$ cat src/rtl/fifo_arb_pkg.sv
// Shared types and default sizing for the round-robin FIFO write arbiter.
package fifo_arb_pkg;

  typedef enum logic {
    ARB_IDLE  = 1'b0,
    ARB_GRANT = 1'b1
  } arb_state_e;

  localparam int DEF_BITS      = 32;
  localparam int DEF_NREQ      = 4;
  localparam int DEF_MAX_BURST = 4;

endpackage

$ cat src/rtl/fifo_wr_arbiter_if.sv
// Requester-to-FIFO write bundle; slave is the arbiter, master is the requester/FIFO side.
interface fifo_wr_arbiter_if
  import fifo_arb_pkg::*;
#(
  parameter int BITS = DEF_BITS,
  parameter int NREQ = DEF_NREQ
);

  logic [NREQ-1:0]           req_valid;
  logic [NREQ-1:0][BITS-1:0] req_data;
  logic [NREQ-1:0]           req_ready;
  logic                      fifo_wr_en;
  logic [BITS-1:0]           fifo_wr_data;
  logic                      fifo_wr_full;

  modport master (
    output req_valid, req_data, fifo_wr_full,
    input  req_ready, fifo_wr_en, fifo_wr_data
  );

  modport slave (
    input  req_valid, req_data, fifo_wr_full,
    output req_ready, fifo_wr_en, fifo_wr_data
  );

endinterface

$ cat src/rtl/fifo_wr_arbiter_rr_pick.sv
// Combinational round-robin picker: first set bit of req after index last,
// wrapping, with last itself considered at lowest priority.
module rr_pick #(
  parameter int NREQ = 4
) (
  input  logic [NREQ-1:0]         req,
  input  logic [$clog2(NREQ)-1:0] last,
  output logic                    found,
  output logic [$clog2(NREQ)-1:0] idx
);

  localparam int GW = $clog2(NREQ);

  logic [GW-1:0] cand [NREQ];

  // cand[k] is the requester k+1 positions after last
  for (genvar gi = 0; gi < NREQ; gi++) begin : g_cand
    assign cand[gi] = GW'((int'(last) + gi + 1) % NREQ);
  end

  always_comb begin
    found = 1'b0;
    idx   = last;
    for (int k = NREQ - 1; k >= 0; k--) begin
      if (req[cand[k]]) begin
        found = 1'b1;
        idx   = cand[k];
      end
    end
  end

endmodule

$ cat src/rtl/fifo_wr_arbiter.sv
// Round-robin burst arbiter multiplexing NREQ requesters into one FIFO write port.
// Optional per-requester beat counters when FIFO_WR_ARBITER_STATS_EN is defined.
module fifo_wr_arbiter
  import fifo_arb_pkg::*;
#(
  parameter int BITS      = DEF_BITS,
  parameter int NREQ      = DEF_NREQ,
  parameter int MAX_BURST = DEF_MAX_BURST
) (
  input  logic                    wr_clk,
  input  logic                    wr_rst,
  fifo_wr_arbiter_if.slave        bus,
  output logic [$clog2(NREQ)-1:0] grant_id,
  output logic                    busy
`ifdef FIFO_WR_ARBITER_STATS_EN
  ,
  output logic [NREQ-1:0][15:0]   beat_cnt
`endif
);

  localparam int GW = $clog2(NREQ);
  localparam int CW = $clog2(MAX_BURST + 1);

  arb_state_e    state_q, state_d;
  logic [GW-1:0] grant_q, grant_d;
  logic [GW-1:0] last_q, last_d;
  logic [CW-1:0] burst_q, burst_d;

  logic          pick_found;
  logic [GW-1:0] pick_idx;
  logic          grant_valid;
  logic          can_xfer;
  logic          accept;
  logic          release_now;
  logic [NREQ-1:0] ready_vec;

  // last_q always equals grant_q while granted, so one picker serves both
  // the IDLE selection and the same-cycle re-arbitration on release.
  rr_pick #(.NREQ(NREQ)) u_pick (
    .req   (bus.req_valid),
    .last  (last_q),
    .found (pick_found),
    .idx   (pick_idx)
  );

  always_comb begin
    grant_valid = bus.req_valid[grant_q];
    can_xfer    = (state_q == ARB_GRANT) && !bus.fifo_wr_full;
    accept      = can_xfer && grant_valid;
    ready_vec   = '0;
    for (int i = 0; i < NREQ; i++) begin
      ready_vec[i] = can_xfer && (grant_q == GW'(i));
    end
  end

  assign bus.req_ready    = ready_vec;
  assign bus.fifo_wr_en   = accept;
  assign bus.fifo_wr_data = bus.req_data[grant_q];
  assign grant_id         = grant_q;
  assign busy             = (state_q == ARB_GRANT);

  always_comb begin
    state_d     = state_q;
    grant_d     = grant_q;
    last_d      = last_q;
    burst_d     = burst_q;
    release_now = 1'b0;
    case (state_q)
      ARB_IDLE: begin
        if (pick_found) begin
          state_d = ARB_GRANT;
          grant_d = pick_idx;
          last_d  = pick_idx;
          burst_d = '0;
        end
      end
      ARB_GRANT: begin
        // a full FIFO freezes everything, including the burst position
        if (!bus.fifo_wr_full) begin
          if (!grant_valid) begin
            release_now = 1'b1;
          end else if (burst_q == CW'(MAX_BURST - 1)) begin
            release_now = 1'b1;
          end else begin
            burst_d = burst_q + CW'(1);
          end
          if (release_now) begin
            burst_d = '0;
            if (pick_found) begin
              grant_d = pick_idx;
              last_d  = pick_idx;
            end else begin
              state_d = ARB_IDLE;
            end
          end
        end
      end
      default: state_d = ARB_IDLE;
    endcase
  end

  always_ff @(posedge wr_clk or posedge wr_rst) begin
    if (wr_rst) begin
      state_q <= ARB_IDLE;
      grant_q <= '0;
      last_q  <= GW'(NREQ - 1);
      burst_q <= '0;
    end else begin
      state_q <= state_d;
      grant_q <= grant_d;
      last_q  <= last_d;
      burst_q <= burst_d;
    end
  end

`ifdef FIFO_WR_ARBITER_STATS_EN
  for (genvar gi = 0; gi < NREQ; gi++) begin : g_stats
    logic [15:0] cnt_q, cnt_d;

    always_comb begin
      cnt_d = cnt_q;
      if (accept && (grant_q == GW'(gi))) begin
        cnt_d = cnt_q + 16'd1;
      end
    end

    always_ff @(posedge wr_clk or posedge wr_rst) begin
      if (wr_rst) begin
        cnt_q <= '0;
      end else begin
        cnt_q <= cnt_d;
      end
    end

    assign beat_cnt[gi] = cnt_q;
  end
`endif

endmodule

$ cat src/flat_wrapper.sv
// flat-port wrapper written by rule: the top's interface ports become plain ports
module fifo_wr_arbiter_flat import fifo_arb_pkg::*;
#(
  parameter int BITS      = DEF_BITS,
  parameter int NREQ      = DEF_NREQ,
  parameter int MAX_BURST = DEF_MAX_BURST
)
  (wr_clk, wr_rst, grant_id, busy, bus_req_valid, bus_req_data, bus_fifo_wr_full, bus_req_ready, bus_fifo_wr_en, bus_fifo_wr_data);
  fifo_wr_arbiter_if #(.BITS(BITS), .NREQ(NREQ)) bus_i ();
  input  logic wr_clk;
  input  logic wr_rst;
  output logic [$clog2(NREQ)-1:0] grant_id;
  output logic busy;
  input wire logic [$bits(bus_i.req_valid)-1:0] bus_req_valid;
  input wire logic [$bits(bus_i.req_data)-1:0] bus_req_data;
  input wire logic [$bits(bus_i.fifo_wr_full)-1:0] bus_fifo_wr_full;
  output wire logic [$bits(bus_i.req_ready)-1:0] bus_req_ready;
  output wire logic [$bits(bus_i.fifo_wr_en)-1:0] bus_fifo_wr_en;
  output wire logic [$bits(bus_i.fifo_wr_data)-1:0] bus_fifo_wr_data;
  assign bus_i.req_valid = bus_req_valid;
  assign bus_i.req_data = bus_req_data;
  assign bus_i.fifo_wr_full = bus_fifo_wr_full;
  assign bus_req_ready = bus_i.req_ready;
  assign bus_fifo_wr_en = bus_i.fifo_wr_en;
  assign bus_fifo_wr_data = bus_i.fifo_wr_data;
  fifo_wr_arbiter #(.BITS(BITS), .NREQ(NREQ), .MAX_BURST(MAX_BURST)) u_core (.wr_clk(wr_clk), .wr_rst(wr_rst), .bus(bus_i), .grant_id(grant_id), .busy(busy));
endmodule
$ cat config.mk
export PLATFORM = asap7
export DESIGN_NAME = fifo_wr_arbiter_flat
export DESIGN_NICKNAME = d
export VERILOG_FILES = /design/src/rtl/fifo_arb_pkg.sv /design/src/rtl/fifo_wr_arbiter_if.sv /design/src/rtl/fifo_wr_arbiter_rr_pick.sv /design/src/rtl/fifo_wr_arbiter.sv /design/src/flat_wrapper.sv
export SDC_FILE = /design/constraint.sdc
export NUM_CORES = 1
export LEC_CHECK = 0
export ABC_AREA = 1
export BUFFER_PORTS_ARGS = -buffer_cell BUFx2_ASAP7_75t_R
export CORE_MARGIN = 1.5
export CORE_UTILIZATION = 44
export CORNER = BC
export DETAILED_ROUTE_END_ITERATION = 8
export PLACE_DENSITY = 0.91
export SLEW_MARGIN = 20
export SYNTH_ARGS = -nofsm -noshare
export SYNTH_HDL_FRONTEND = slang
export SYNTH_HIERARCHICAL = 1
export SYNTH_MINIMUM_KEEP_SIZE = 0
export SYNTH_SLANG_ARGS = --single-unit
$ cat constraint.sdc
# times in ps, capacitances in fF
create_clock -name wr_clk -period 350 [get_ports wr_clk]
set_input_delay 0 -clock wr_clk [delete_from_list [all_inputs] [get_ports wr_clk]]
set_output_delay 0 -clock wr_clk [all_outputs]
set_load 1 [all_outputs]
==> reports/summary.md, run 1 <==
### Clocking
- 1 — CTS H-Tree Depth
- 3 — cts bufs inserted
- BUFx2 — cell at the root of the clock tree
- 27 ps — insertion delay of the later-clocked pin in the worst-skew pair
- 0 — Post-CTS Resized
- done — CTS tree
- 2 — largest buffer count on any clock path
- 8 — TritonCTS sink count
- 11 ps — CTS clock-pin slew for the worst setup and hold paths

### Worst setup path
- u_core/grant_id[1]$_DFFE_PP0P_ — Crit. Startpoint
- NOR2x1 > BUFx3 > AO221x1 > AO21x1 > BUFx2 — Critical Path, Cell by Cell
- reg -> out — Worst Path Class, Setup
- 10 — cell depth of the worst flop-to-flop path
- u_core/last_q[1]$_DFFE_PP1P_ — Critical R2R Capture
- u_core/last_q[0]$_DFFE_PP1P_ — R2R Path Start
- DFFASRHQNx1 — cell at the slowest stage of the critical path
- output port — endpoint kind of the worst setup timing path
- 257 ps — signal arrival time at the worst endpoint
- 2 — Buffers & Inverters on Critical Path
- 96 ps — r2r setup slk
- 88 ps — largest stage delay on the critical path
- flip-flops — CP delay by family, top
- flop — element type at the critical path start
- 26 — Max Fanout on Critical Path
- 350 ps — CP Data Required Time

### Synth
- AO22x1, DFFASRHQNx1, NAND2x1 — main area contributors after synthesis
- DFFASRHQNx1 — most used flip-flop cell after synthesis
- 29 — number of unique standard cell types used by synthesis
- AO22x1 — most common cell in the netlist
- 23.3% — area share of the largest cell type after synthesis
- 216 — number of cells produced by synthesis
- 8 — post-synthesis register bit count
- 34 — total number of yosys warnings
- 24.8 sq um — Mapped Area
- 12.2% — sequential fraction of the synthesis area
- AO22x1 — library cell with the largest summed area after synthesis
- 0.115 sq um — mean instance size in the synthesized netlist
- AO22x1, NAND2x1, OR2x2 — top cells by count, synth
- 100% — share of async-settable or async-resettable flops after synthesis

### Drt
- 2.25 um — wire length per cell
- 0 — Detail Route Antenna Nets
- 0 — count of unresolved DRC violations after routing
- 6.49 — mean number of vias per cell
- 51 — detailed router's first-iteration violation count
- 3 — total iterations of the first detailed-routing run
- 993 um — Total Wirelength
- 2,863 — detailed-route via count

### Timing
- no — setup repair after global routing missed its margin
- 0 ps — setup tns final
- 114 ps — worst slew pin tran
- 0 — number of endpoints with negative hold slack in the final report
- 6.74 ps — WHS
- 0 — Final Setup Violations
- 257 ps — Min Clock Period, post-route
- 0 — Final Max Tran Viols
- 1.50 ps — Post-Route Skew
- 64.5% — worst slew margin relative to its limit
- 3.89 GHz — highest achievable clock rate
- 73.4% — final cycle utilization of the critical path

### Cells and area
- 524 — net count reported at finish
- 19.0 sq um — area used by multi-input combinational logic
- 301 — number of filler cells placed in the layout
- 54.1% — signed area change from the synthesized netlist to the final layout
- 0 — antenna cell count
- 56.1% — share of post-route cells with drive strength above 1
- 3.03 sq um — FF+latch area
- 70.3% — Layout Utilization

### Global route
- 10.4% — GRT Resource Usage Total
- 0 — grt ovf
- 1.48 mm — first-pass GRT wire length
- 2,736 — via count of the first global-routing pass
- 34 — maximum number of pins on one net before global-route repair

### Power
- 21,500 nW/um^2 — PwrDens
- 4.74 mV — largest voltage drop on the vdd net
- 21.1 nW — static leakage

### Placed design
- 878 um — placed wire-length estimate
- 0.546 — routability congestion estimate
- 174 — total of buffers placed on input and output ports

### Job
- 0 — Max Cap Violations

### Floorplan
- 175 — I/O pins
- 54.3 sq um — area of the core region
- 110 sq um — die area
- 10.5 um — vertical die dimension
- 27 — number of standard-cell rows in the floorplan
- 10.5 um — horizontal die dimension
- 45.6% — initial standard-cell utilization of the core

### Status
- finished, final reports clean — run status

### Hold path
- in -> async — worst hold path class

## cell usage in the layout, fill, tap and decap left out, drive strengths merged, types with 8 or more instances in the layout
cell type,instances
OR2,22
DFFASRHQN,8
AOI21,8
AO221,10
TIEHI,8
AND3,15
AO22,44
BUF,181
INV,18
OAI21,9
NAND2,28
AO21,12
NOR2,12
## sequential cells by signal, indices dropped and copies added (netlist names)
| name | flops |
|---|---|
| u_core/burst_q | 3 |
| u_core/grant_id | 2 |
| u_core/last_q | 2 |
| u_core/busy | 1 |
## tightest hold or removal path: stages
cell and delay, ps:
BUFx2 10, BUFx2 12, BUFx2 12, INVx1 21
## worst max-delay path by stage
stage | endpoint | slack [ps] | cells after the start
2_1_floorplan | u_core/burst_q[0]$_DFFE_PP0P_ | 136 | 11
3_3_place_gp | u_core/last_q[0]$_DFFE_PP1P_ | 105 | 9
3_5_place_dp | u_core/last_q[0]$_DFFE_PP1P_ | 99 | 10
4_1_cts | bus_fifo_wr_data[12] | 93 | 5
5_1_grt | bus_fifo_wr_data[12] | 83 | 5
6_report | bus_fifo_wr_data[12] | 93 | 5
## layout make-up
class / count / share of cell area, %
flip-flops and latches: 8 / 7.95
clock buffers: 3 / 0.573
tie cells: 8 / 0.917
inverters: 18 / 2.67
well taps: 54 / 4.13
repair buffers: 178 / 34.1
multi-input cells: 172 / 49.7
## per-stage QoR
step                      total power (W)  std cells  worst slack (ps)  area (sq um)
after floorplan                  0.000642        223               136          25.1
after global placement           0.000790        436               105          37.8
after detailed placement         0.000799        436              99.3          37.8
after CTS                        0.000822        441              93.1          38.2
after global routing             0.000856        441              82.8          38.2
final                            0.000819        441              93.0          38.2
## routing by layer
metal | routed length, um | vias up | global-route usage (%)
M1 | - | 1112 | -
M2 | 313 | 1387 | 20.0
M3 | 411 | 286 | 19.4
M4 | 185 | 78 | 7.16
M5 | 83 | 0 | 4.68
M6 | 0 | 0 | 0
M7 | 0 | - | 0
## power breakdown
group          switching, W  internal (W)
Sequential        0.0000288     0.0000523
Combinational      0.000347      0.000368
Clock             0.0000112     0.0000115
## cells by family after synthesis
| logic type | count (synthesis) | share of synthesized area, % |
|---|---|---|
| AOI/OAI and AO/OA | 87 | 43.4 |
| and+or+nand+nor | 82 | 31.0 |
| buffers and inverters | 35 | 11.0 |
| DFF | 8 | 12.2 |
| xor gates and xnor gates | 3 | 2.12 |
| other | 1 | 0.177 |
## what timing repair did
item,4_1_cts,5_1_grt
endpoints found under the hold margin,8,0
setup buffers,0,0
hold buffers,2,0
(Power assumes the default switching activity.)
==> inputs of run 2 (changes only) <==
- CORE_UTILIZATION: 44 -> 40
- PLACE_DENSITY: 0.91 -> 0.85
- clock period: 350 -> 246 ps (I/O delays scaled with it)
==> run 2 against run 1 <==
Routed wire length increased by 1.2%. Critical path type is now reg -> reg. Largest cell class unchanged. Utilization decreased by 5.2 points. Highest routed layer unchanged. Global-route usage down 0.68 points.
==> reports/summary.md, run 2 (synthesized netlist as in run 1, its figures left out) <==
### Cells and area
- 55.5% — signed area change from the synthesized netlist to the final layout
- 526 — net count reported at finish
- 38.5 sq um — post-route cell area
- 3 — max reg flops
- BUFx2, AO22x1, NAND2x1, OR2x2, AND3x1 — most used cells in the layout excluding fill and tap cells
- BUFx2 — most frequent standard cell in the layout excluding fill and tap cells
- u_core/burst_q — register bank with the most flops
- 0 — antenna cell count
- 56.3% — share of post-route cells with drive strength above 1

### Drt
- 0 — Detail Route Antenna Nets
- 2,921 — detailed-route via count
- 3 — total iterations of the first detailed-routing run
- 92 — detailed router's first-iteration violation count
- 6.56 — mean number of vias per cell
- 1.01 mm — Total Wirelength
- 2.26 um — wire length per cell
- 0 — count of unresolved DRC violations after routing

### Worst setup path
- 8 — Max Fanout on Critical Path
- reg -> reg — Worst Path Class, Setup
- 11 — cell depth of the worst flop-to-flop path
- 259 ps — CP Data Required Time
- u_core/last_q[1]$_DFFE_PP1P_ — timing endpoint of the critical path
- u_core/last_q[0]$_DFFE_PP1P_ — R2R Path Start
- u_core/last_q[1]$_DFFE_PP1P_ — Critical R2R Capture
- 244 ps — signal arrival time at the worst endpoint
- u_core/last_q[0]$_DFFE_PP1P_ — Crit. Startpoint
- flop — element type at the critical path start
- 15 ps — r2r setup slk
- flop — endpoint kind of the worst setup timing path

### Timing
- 5.72 ps — WHS
- 0 — Final Max Tran Viols
- 4.33 GHz — highest achievable clock rate
- 0 ps — setup tns final
- 1.81 ps — Post-Route Skew
- 0 — number of endpoints with negative hold slack in the final report
- 0 — Final Setup Violations
- 231 ps — Min Clock Period, post-route
- 74.5% — worst slew margin relative to its limit
- no — setup repair after global routing missed its margin
- 81.5 ps — worst slew pin tran
- 93.8% — final cycle utilization of the critical path

### Power
- 0.000621 W — internal power contribution
- 30,600 nW/um^2 — PwrDens
- 0.000559 W — Sw Pwr
- 8.0% — sequential fraction of design power
- 0.00118 W — total power after layout
- 89.2% — Comb power frac
- 2.8% — share of power burned in the clock network
- 47.4% — fraction of power spent switching nets
- 21.4 nW — static leakage
- 6.09 mV — largest voltage drop on the vdd net

### Clocking
- 12 ps — CTS clock-pin slew for the worst setup and hold paths
- 0 — Post-CTS Resized
- 1 — CTS H-Tree Depth
- 3 — cts bufs inserted
- 0 — Setup Buffers After CTS
- 2 — largest buffer count on any clock path
- done — CTS tree
- 28 ps — insertion delay of the later-clocked pin in the worst-skew pair
- BUFx2 — cell at the root of the clock tree
- 8 — TritonCTS sink count

### Floorplan
- 118 sq um — die area
- 59.2 sq um — area of the core region
- 10.9 um — horizontal die dimension
- 41.8% — initial standard-cell utilization of the core
- 175 — I/O pins
- 28 — number of standard-cell rows in the floorplan
- 10.9 um — vertical die dimension

### Global route
- 2,712 — via count of the first global-routing pass
- 34 — maximum number of pins on one net before global-route repair
- 0 — grt ovf
- 1.49 mm — first-pass GRT wire length
- 9.74% — GRT Resource Usage Total

### Hold path
- in -> async — worst hold path class

### Placed design
- 876 um — placed wire-length estimate
- 0.577 — routability congestion estimate
- 174 — total of buffers placed on input and output ports
- 38.2 sq um — placed cell area

### Status
- finished, final reports clean — run status

### Job
- 0 — Max Cap Violations

run 2: timing repair:
item | 4_1_cts | 5_1_grt
hold endpoints to repair | 8 | 0
endpoints found under the setup margin | 0 | 0
hold buffers | 2 | 0
run 2: per-stage QoR:
step           std cells  setup WS [ps]  util [%]
2_1_floorplan        223           31.9         -
3_3_place_gp         440           23.9      64.5
3_5_place_dp         440           20.0      64.5
4_1_cts              445           17.1      65.1
5_1_grt              445           8.75      65.1
6_report             445           15.2      65.1
run 2: worst max-delay path: stages, from the launching register on:
cell	delay [ps]
DFFASRHQNx1	39
INVx1	14
BUFx6f	21
INVx8	8
NAND2x2	11
NAND2x2	10
NAND2x1	10
NAND2x1	11
OR4x1	36
INVx1	29
OAI21x1	11
NAND2x1	12
run 2: cell type report:
| cell class | instances | area, sq um |
|---|---|---|
| tie | 8 | 0.350 |
| clock buffer | 3 | 0.219 |
| timing repair buffer | 180 | 13.3 |
| fill | 355 | 20.7 |
| multi-input combinational | 172 | 19.0 |
| inverter | 18 | 1.02 |
| tap | 56 | 1.63 |
| sequential | 8 | 3.03 |
run 2: worst min path at each step:
| stage | startpoint | end | slack, ps |
|---|---|---|---|
| floorplan | wr_rst | u_core/burst_q[0]$_DFFE_PP0P_ | -3 |
| global placement | wr_rst | u_core/burst_q[1]$_DFFE_PP0P_ | 11 |
| detailed placement | wr_rst | u_core/burst_q[1]$_DFFE_PP0P_ | 11 |
| CTS | wr_rst | u_core/busy$_DFF_PP0_ | 6 |
| global route | wr_rst | u_core/grant_id[1]$_DFFE_PP0P_ | 7 |
| finish | wr_rst | u_core/grant_id[1]$_DFFE_PP0P_ | 6 |
run 2: power groups by stage:
stage	clock network [W]	registers (W)	logic (W)
global placement	0	0.0000951	0.00104
detailed placement	0	0.0000951	0.00105
CTS	0.0000333	0.0000941	0.00106
global route	0.0000356	0.0000952	0.00110
finish	0.0000330	0.0000939	0.00105
floorplan	0	0.0000881	0.000825
run 2: routing by layer:
metal / global-route usage (%) / part of all wire (%) / vias to the layer above / routed length, um
M3: 17.0 / 41 / 282 / 412
M1: - / - / 1117 / -
M6: 0 / 0 / 0 / 0
M2: 20.2 / 35 / 1451 / 356
M4: 6.22 / 16 / 71 / 156
M5: 4.63 / 7.9 / 0 / 79
M7: 0 / 0 / - / 0
==> inputs of run 3 (changes only) <==
- PLACE_DENSITY: 0.85 -> 0.88
==> run 3 against run 2 <==
Setup slack worse by 1.4 ps. Register-to-register slack about the same. Non-clock buffer count unchanged. Fmax fell by 0.61%. Power shrank 0.46%. First-iteration DRC count fell by 7.6%. Clock power shrank 2%. Count of clock-buffer cells in the layout stayed put. Die area stayed put. Sequential share of layout area barely moved. Final area down 0.30%. Via count grew 0.72%.
==> reports/summary.md, run 3 (synthesized netlist as in run 1, its figures left out) <==
### Timing
- 4.31 GHz — highest achievable clock rate
- 75.3% — worst slew margin relative to its limit
- 5.90 ps — WHS
- 1.23 ps — Post-Route Skew
- 232 ps — Min Clock Period, post-route
- 0 ps — setup tns final
- 0 — number of endpoints with negative hold slack in the final report
- 0 — Final Setup Violations
- 0 — Final Max Tran Viols
- 94.4% — final cycle utilization of the critical path
- 79.1 ps — worst slew pin tran
- no — setup repair after global routing missed its margin

### Floorplan
- 41.8% — initial standard-cell utilization of the core
- 10.9 um — horizontal die dimension
- 175 — I/O pins
- 118 sq um — die area
- 28 — number of standard-cell rows in the floorplan
- 10.9 um — vertical die dimension
- 59.2 sq um — area of the core region

### Worst setup path
- u_core/last_q[1]$_DFFE_PP1P_ — timing endpoint of the critical path
- 9 — Max Fanout on Critical Path
- reg -> reg — Worst Path Class, Setup
- u_core/last_q[1]$_DFFE_PP1P_ — Critical R2R Capture
- u_core/last_q[0]$_DFFE_PP1P_ — Crit. Startpoint
- 260 ps — CP Data Required Time
- 14 ps — r2r setup slk
- u_core/last_q[0]$_DFFE_PP1P_ — R2R Path Start
- flop — element type at the critical path start
- 11 — cell depth of the worst flop-to-flop path
- 247 ps — signal arrival time at the worst endpoint
- flop — endpoint kind of the worst setup timing path

### Clocking
- 2 — hold buffer count at cts
- 11 ps — CTS clock-pin slew for the worst setup and hold paths
- 0 — Post-CTS Resized
- 3 — cts bufs inserted
- 27 ps — insertion delay of the later-clocked pin in the worst-skew pair
- 0 — Setup Buffers After CTS
- 2 — largest buffer count on any clock path
- BUFx2 — cell at the root of the clock tree
- 8 — TritonCTS sink count
- 1 — CTS H-Tree Depth
- done — CTS tree

### Power
- 30,600 nW/um^2 — PwrDens
- 0.000559 W — Sw Pwr
- 7.9% — sequential fraction of design power
- 47.6% — fraction of power spent switching nets
- 0.000616 W — internal power contribution
- 21.3 nW — static leakage
- 89.4% — Comb power frac
- 2.8% — share of power burned in the clock network
- 6.22 mV — largest voltage drop on the vdd net

### Drt
- 4 — total iterations of the first detailed-routing run
- 85 — detailed router's first-iteration violation count
- 2,942 — detailed-route via count
- 0 — count of unresolved DRC violations after routing
- 2.28 um — wire length per cell
- 1.02 mm — Total Wirelength
- 0 — Detail Route Antenna Nets
- 6.61 — mean number of vias per cell

### Global route
- 9.79% — GRT Resource Usage Total
- 2,732 — via count of the first global-routing pass
- 1.51 mm — first-pass GRT wire length
- 0 — grt ovf
- 34 — maximum number of pins on one net before global-route repair

### Cells and area
- BUFx2, AO22x1, NAND2x1, OR2x2, AND3x1 — most used cells in the layout excluding fill and tap cells
- 330 — number of filler cells placed in the layout
- BUFx2 — most frequent standard cell in the layout excluding fill and tap cells
- 55.0% — signed area change from the synthesized netlist to the final layout
- u_core/burst_q — register bank with the most flops
- 56.3% — share of post-route cells with drive strength above 1
- 0 — antenna cell count
- 64.9% — Layout Utilization
- 3 — max reg flops
- 526 — net count reported at finish

### Placed design
- 174 — total of buffers placed on input and output ports
- 879 um — placed wire-length estimate
- 0.557 — routability congestion estimate

### Hold path
- in -> async — worst hold path class

### Status
- finished, final reports clean — run status

### Job
- 0 — Max Cap Violations

[run 3: cell count changes in the layout (fill, tap and decap cells not counted)]
cell | previous run | this run
BUFx3 | 2 | 4
BUFx6f | 2 | 0
[run 3: power by group through the flow]
stage | Sequential (W) | Clock (W) | Combinational (W)
final | 0.0000924 | 0.0000324 | 0.00105
after CTS | 0.0000926 | 0.0000321 | 0.00105
after global routing | 0.0000937 | 0.0000340 | 0.00109
after floorplan | 0.0000881 | 0 | 0.000825
after detailed placement | 0.0000936 | 0 | 0.00105
after global placement | 0.0000930 | 0 | 0.00104
[run 3: stage by stage]
stage	total power (W)	std cells	area, sq um	setup slack (ps)
6_report	0.00117	445	38.4	13.8
5_1_grt	0.00122	445	38.4	7.28
4_1_cts	0.00118	445	38.4	15.7
3_5_place_dp	0.00114	440	38.0	16.9
3_3_place_gp	0.00113	440	38.0	22.2
2_1_floorplan	0.000913	223	25.1	31.9
[run 3: worst min-delay path by stage]
| stage | endpoint | slack (ps) | depth (start not counted) |
|---|---|---|---|
| detailed placement | u_core/burst_q[1]$_DFFE_PP0P_ | 11 | 2 |
| global route | u_core/burst_q[1]$_DFFE_PP0P_ | 7 | 4 |
| CTS | u_core/burst_q[1]$_DFFE_PP0P_ | 6 | 4 |
| global placement | u_core/burst_q[1]$_DFFE_PP0P_ | 11 | 2 |
| floorplan | u_core/burst_q[0]$_DFFE_PP0P_ | -3 | 1 |
| finish | u_core/burst_q[1]$_DFFE_PP0P_ | 6 | 4 |
[run 3: layout make-up]
class                           count  area, sq um  area share (%)
Tie cell                            8        0.350           0.911
Tap cell                           56         1.63            4.25
Clock buffer                        3        0.219           0.569
Sequential cell                     8         3.03            7.90
Multi-Input combinational cell    172         19.0            49.4
Inverter                           18         1.02            2.66
Timing Repair Buffer              180         13.2            34.3
[run 3: per-layer routing]
metal / routed length [um] / global-route usage, %
M7: 0 / 0
M6: 0 / 0
M5: 81 / 4.36
M4: 163 / 5.95
M3: 423 / 17.7
M2: 345 / 20.1
[run 3: worst max-delay path, stage by stage, from the launching register on]
cell and delay (ps):
DFFASRHQNx1 39, INVx1 8, BUFx3 26, INVx8 9, NAND2x2 11, NAND2x2 10, NAND2x1 10, NAND2x1 11
OR4x1 37, INVx1 30, OAI21x1 11, NAND2x1 12
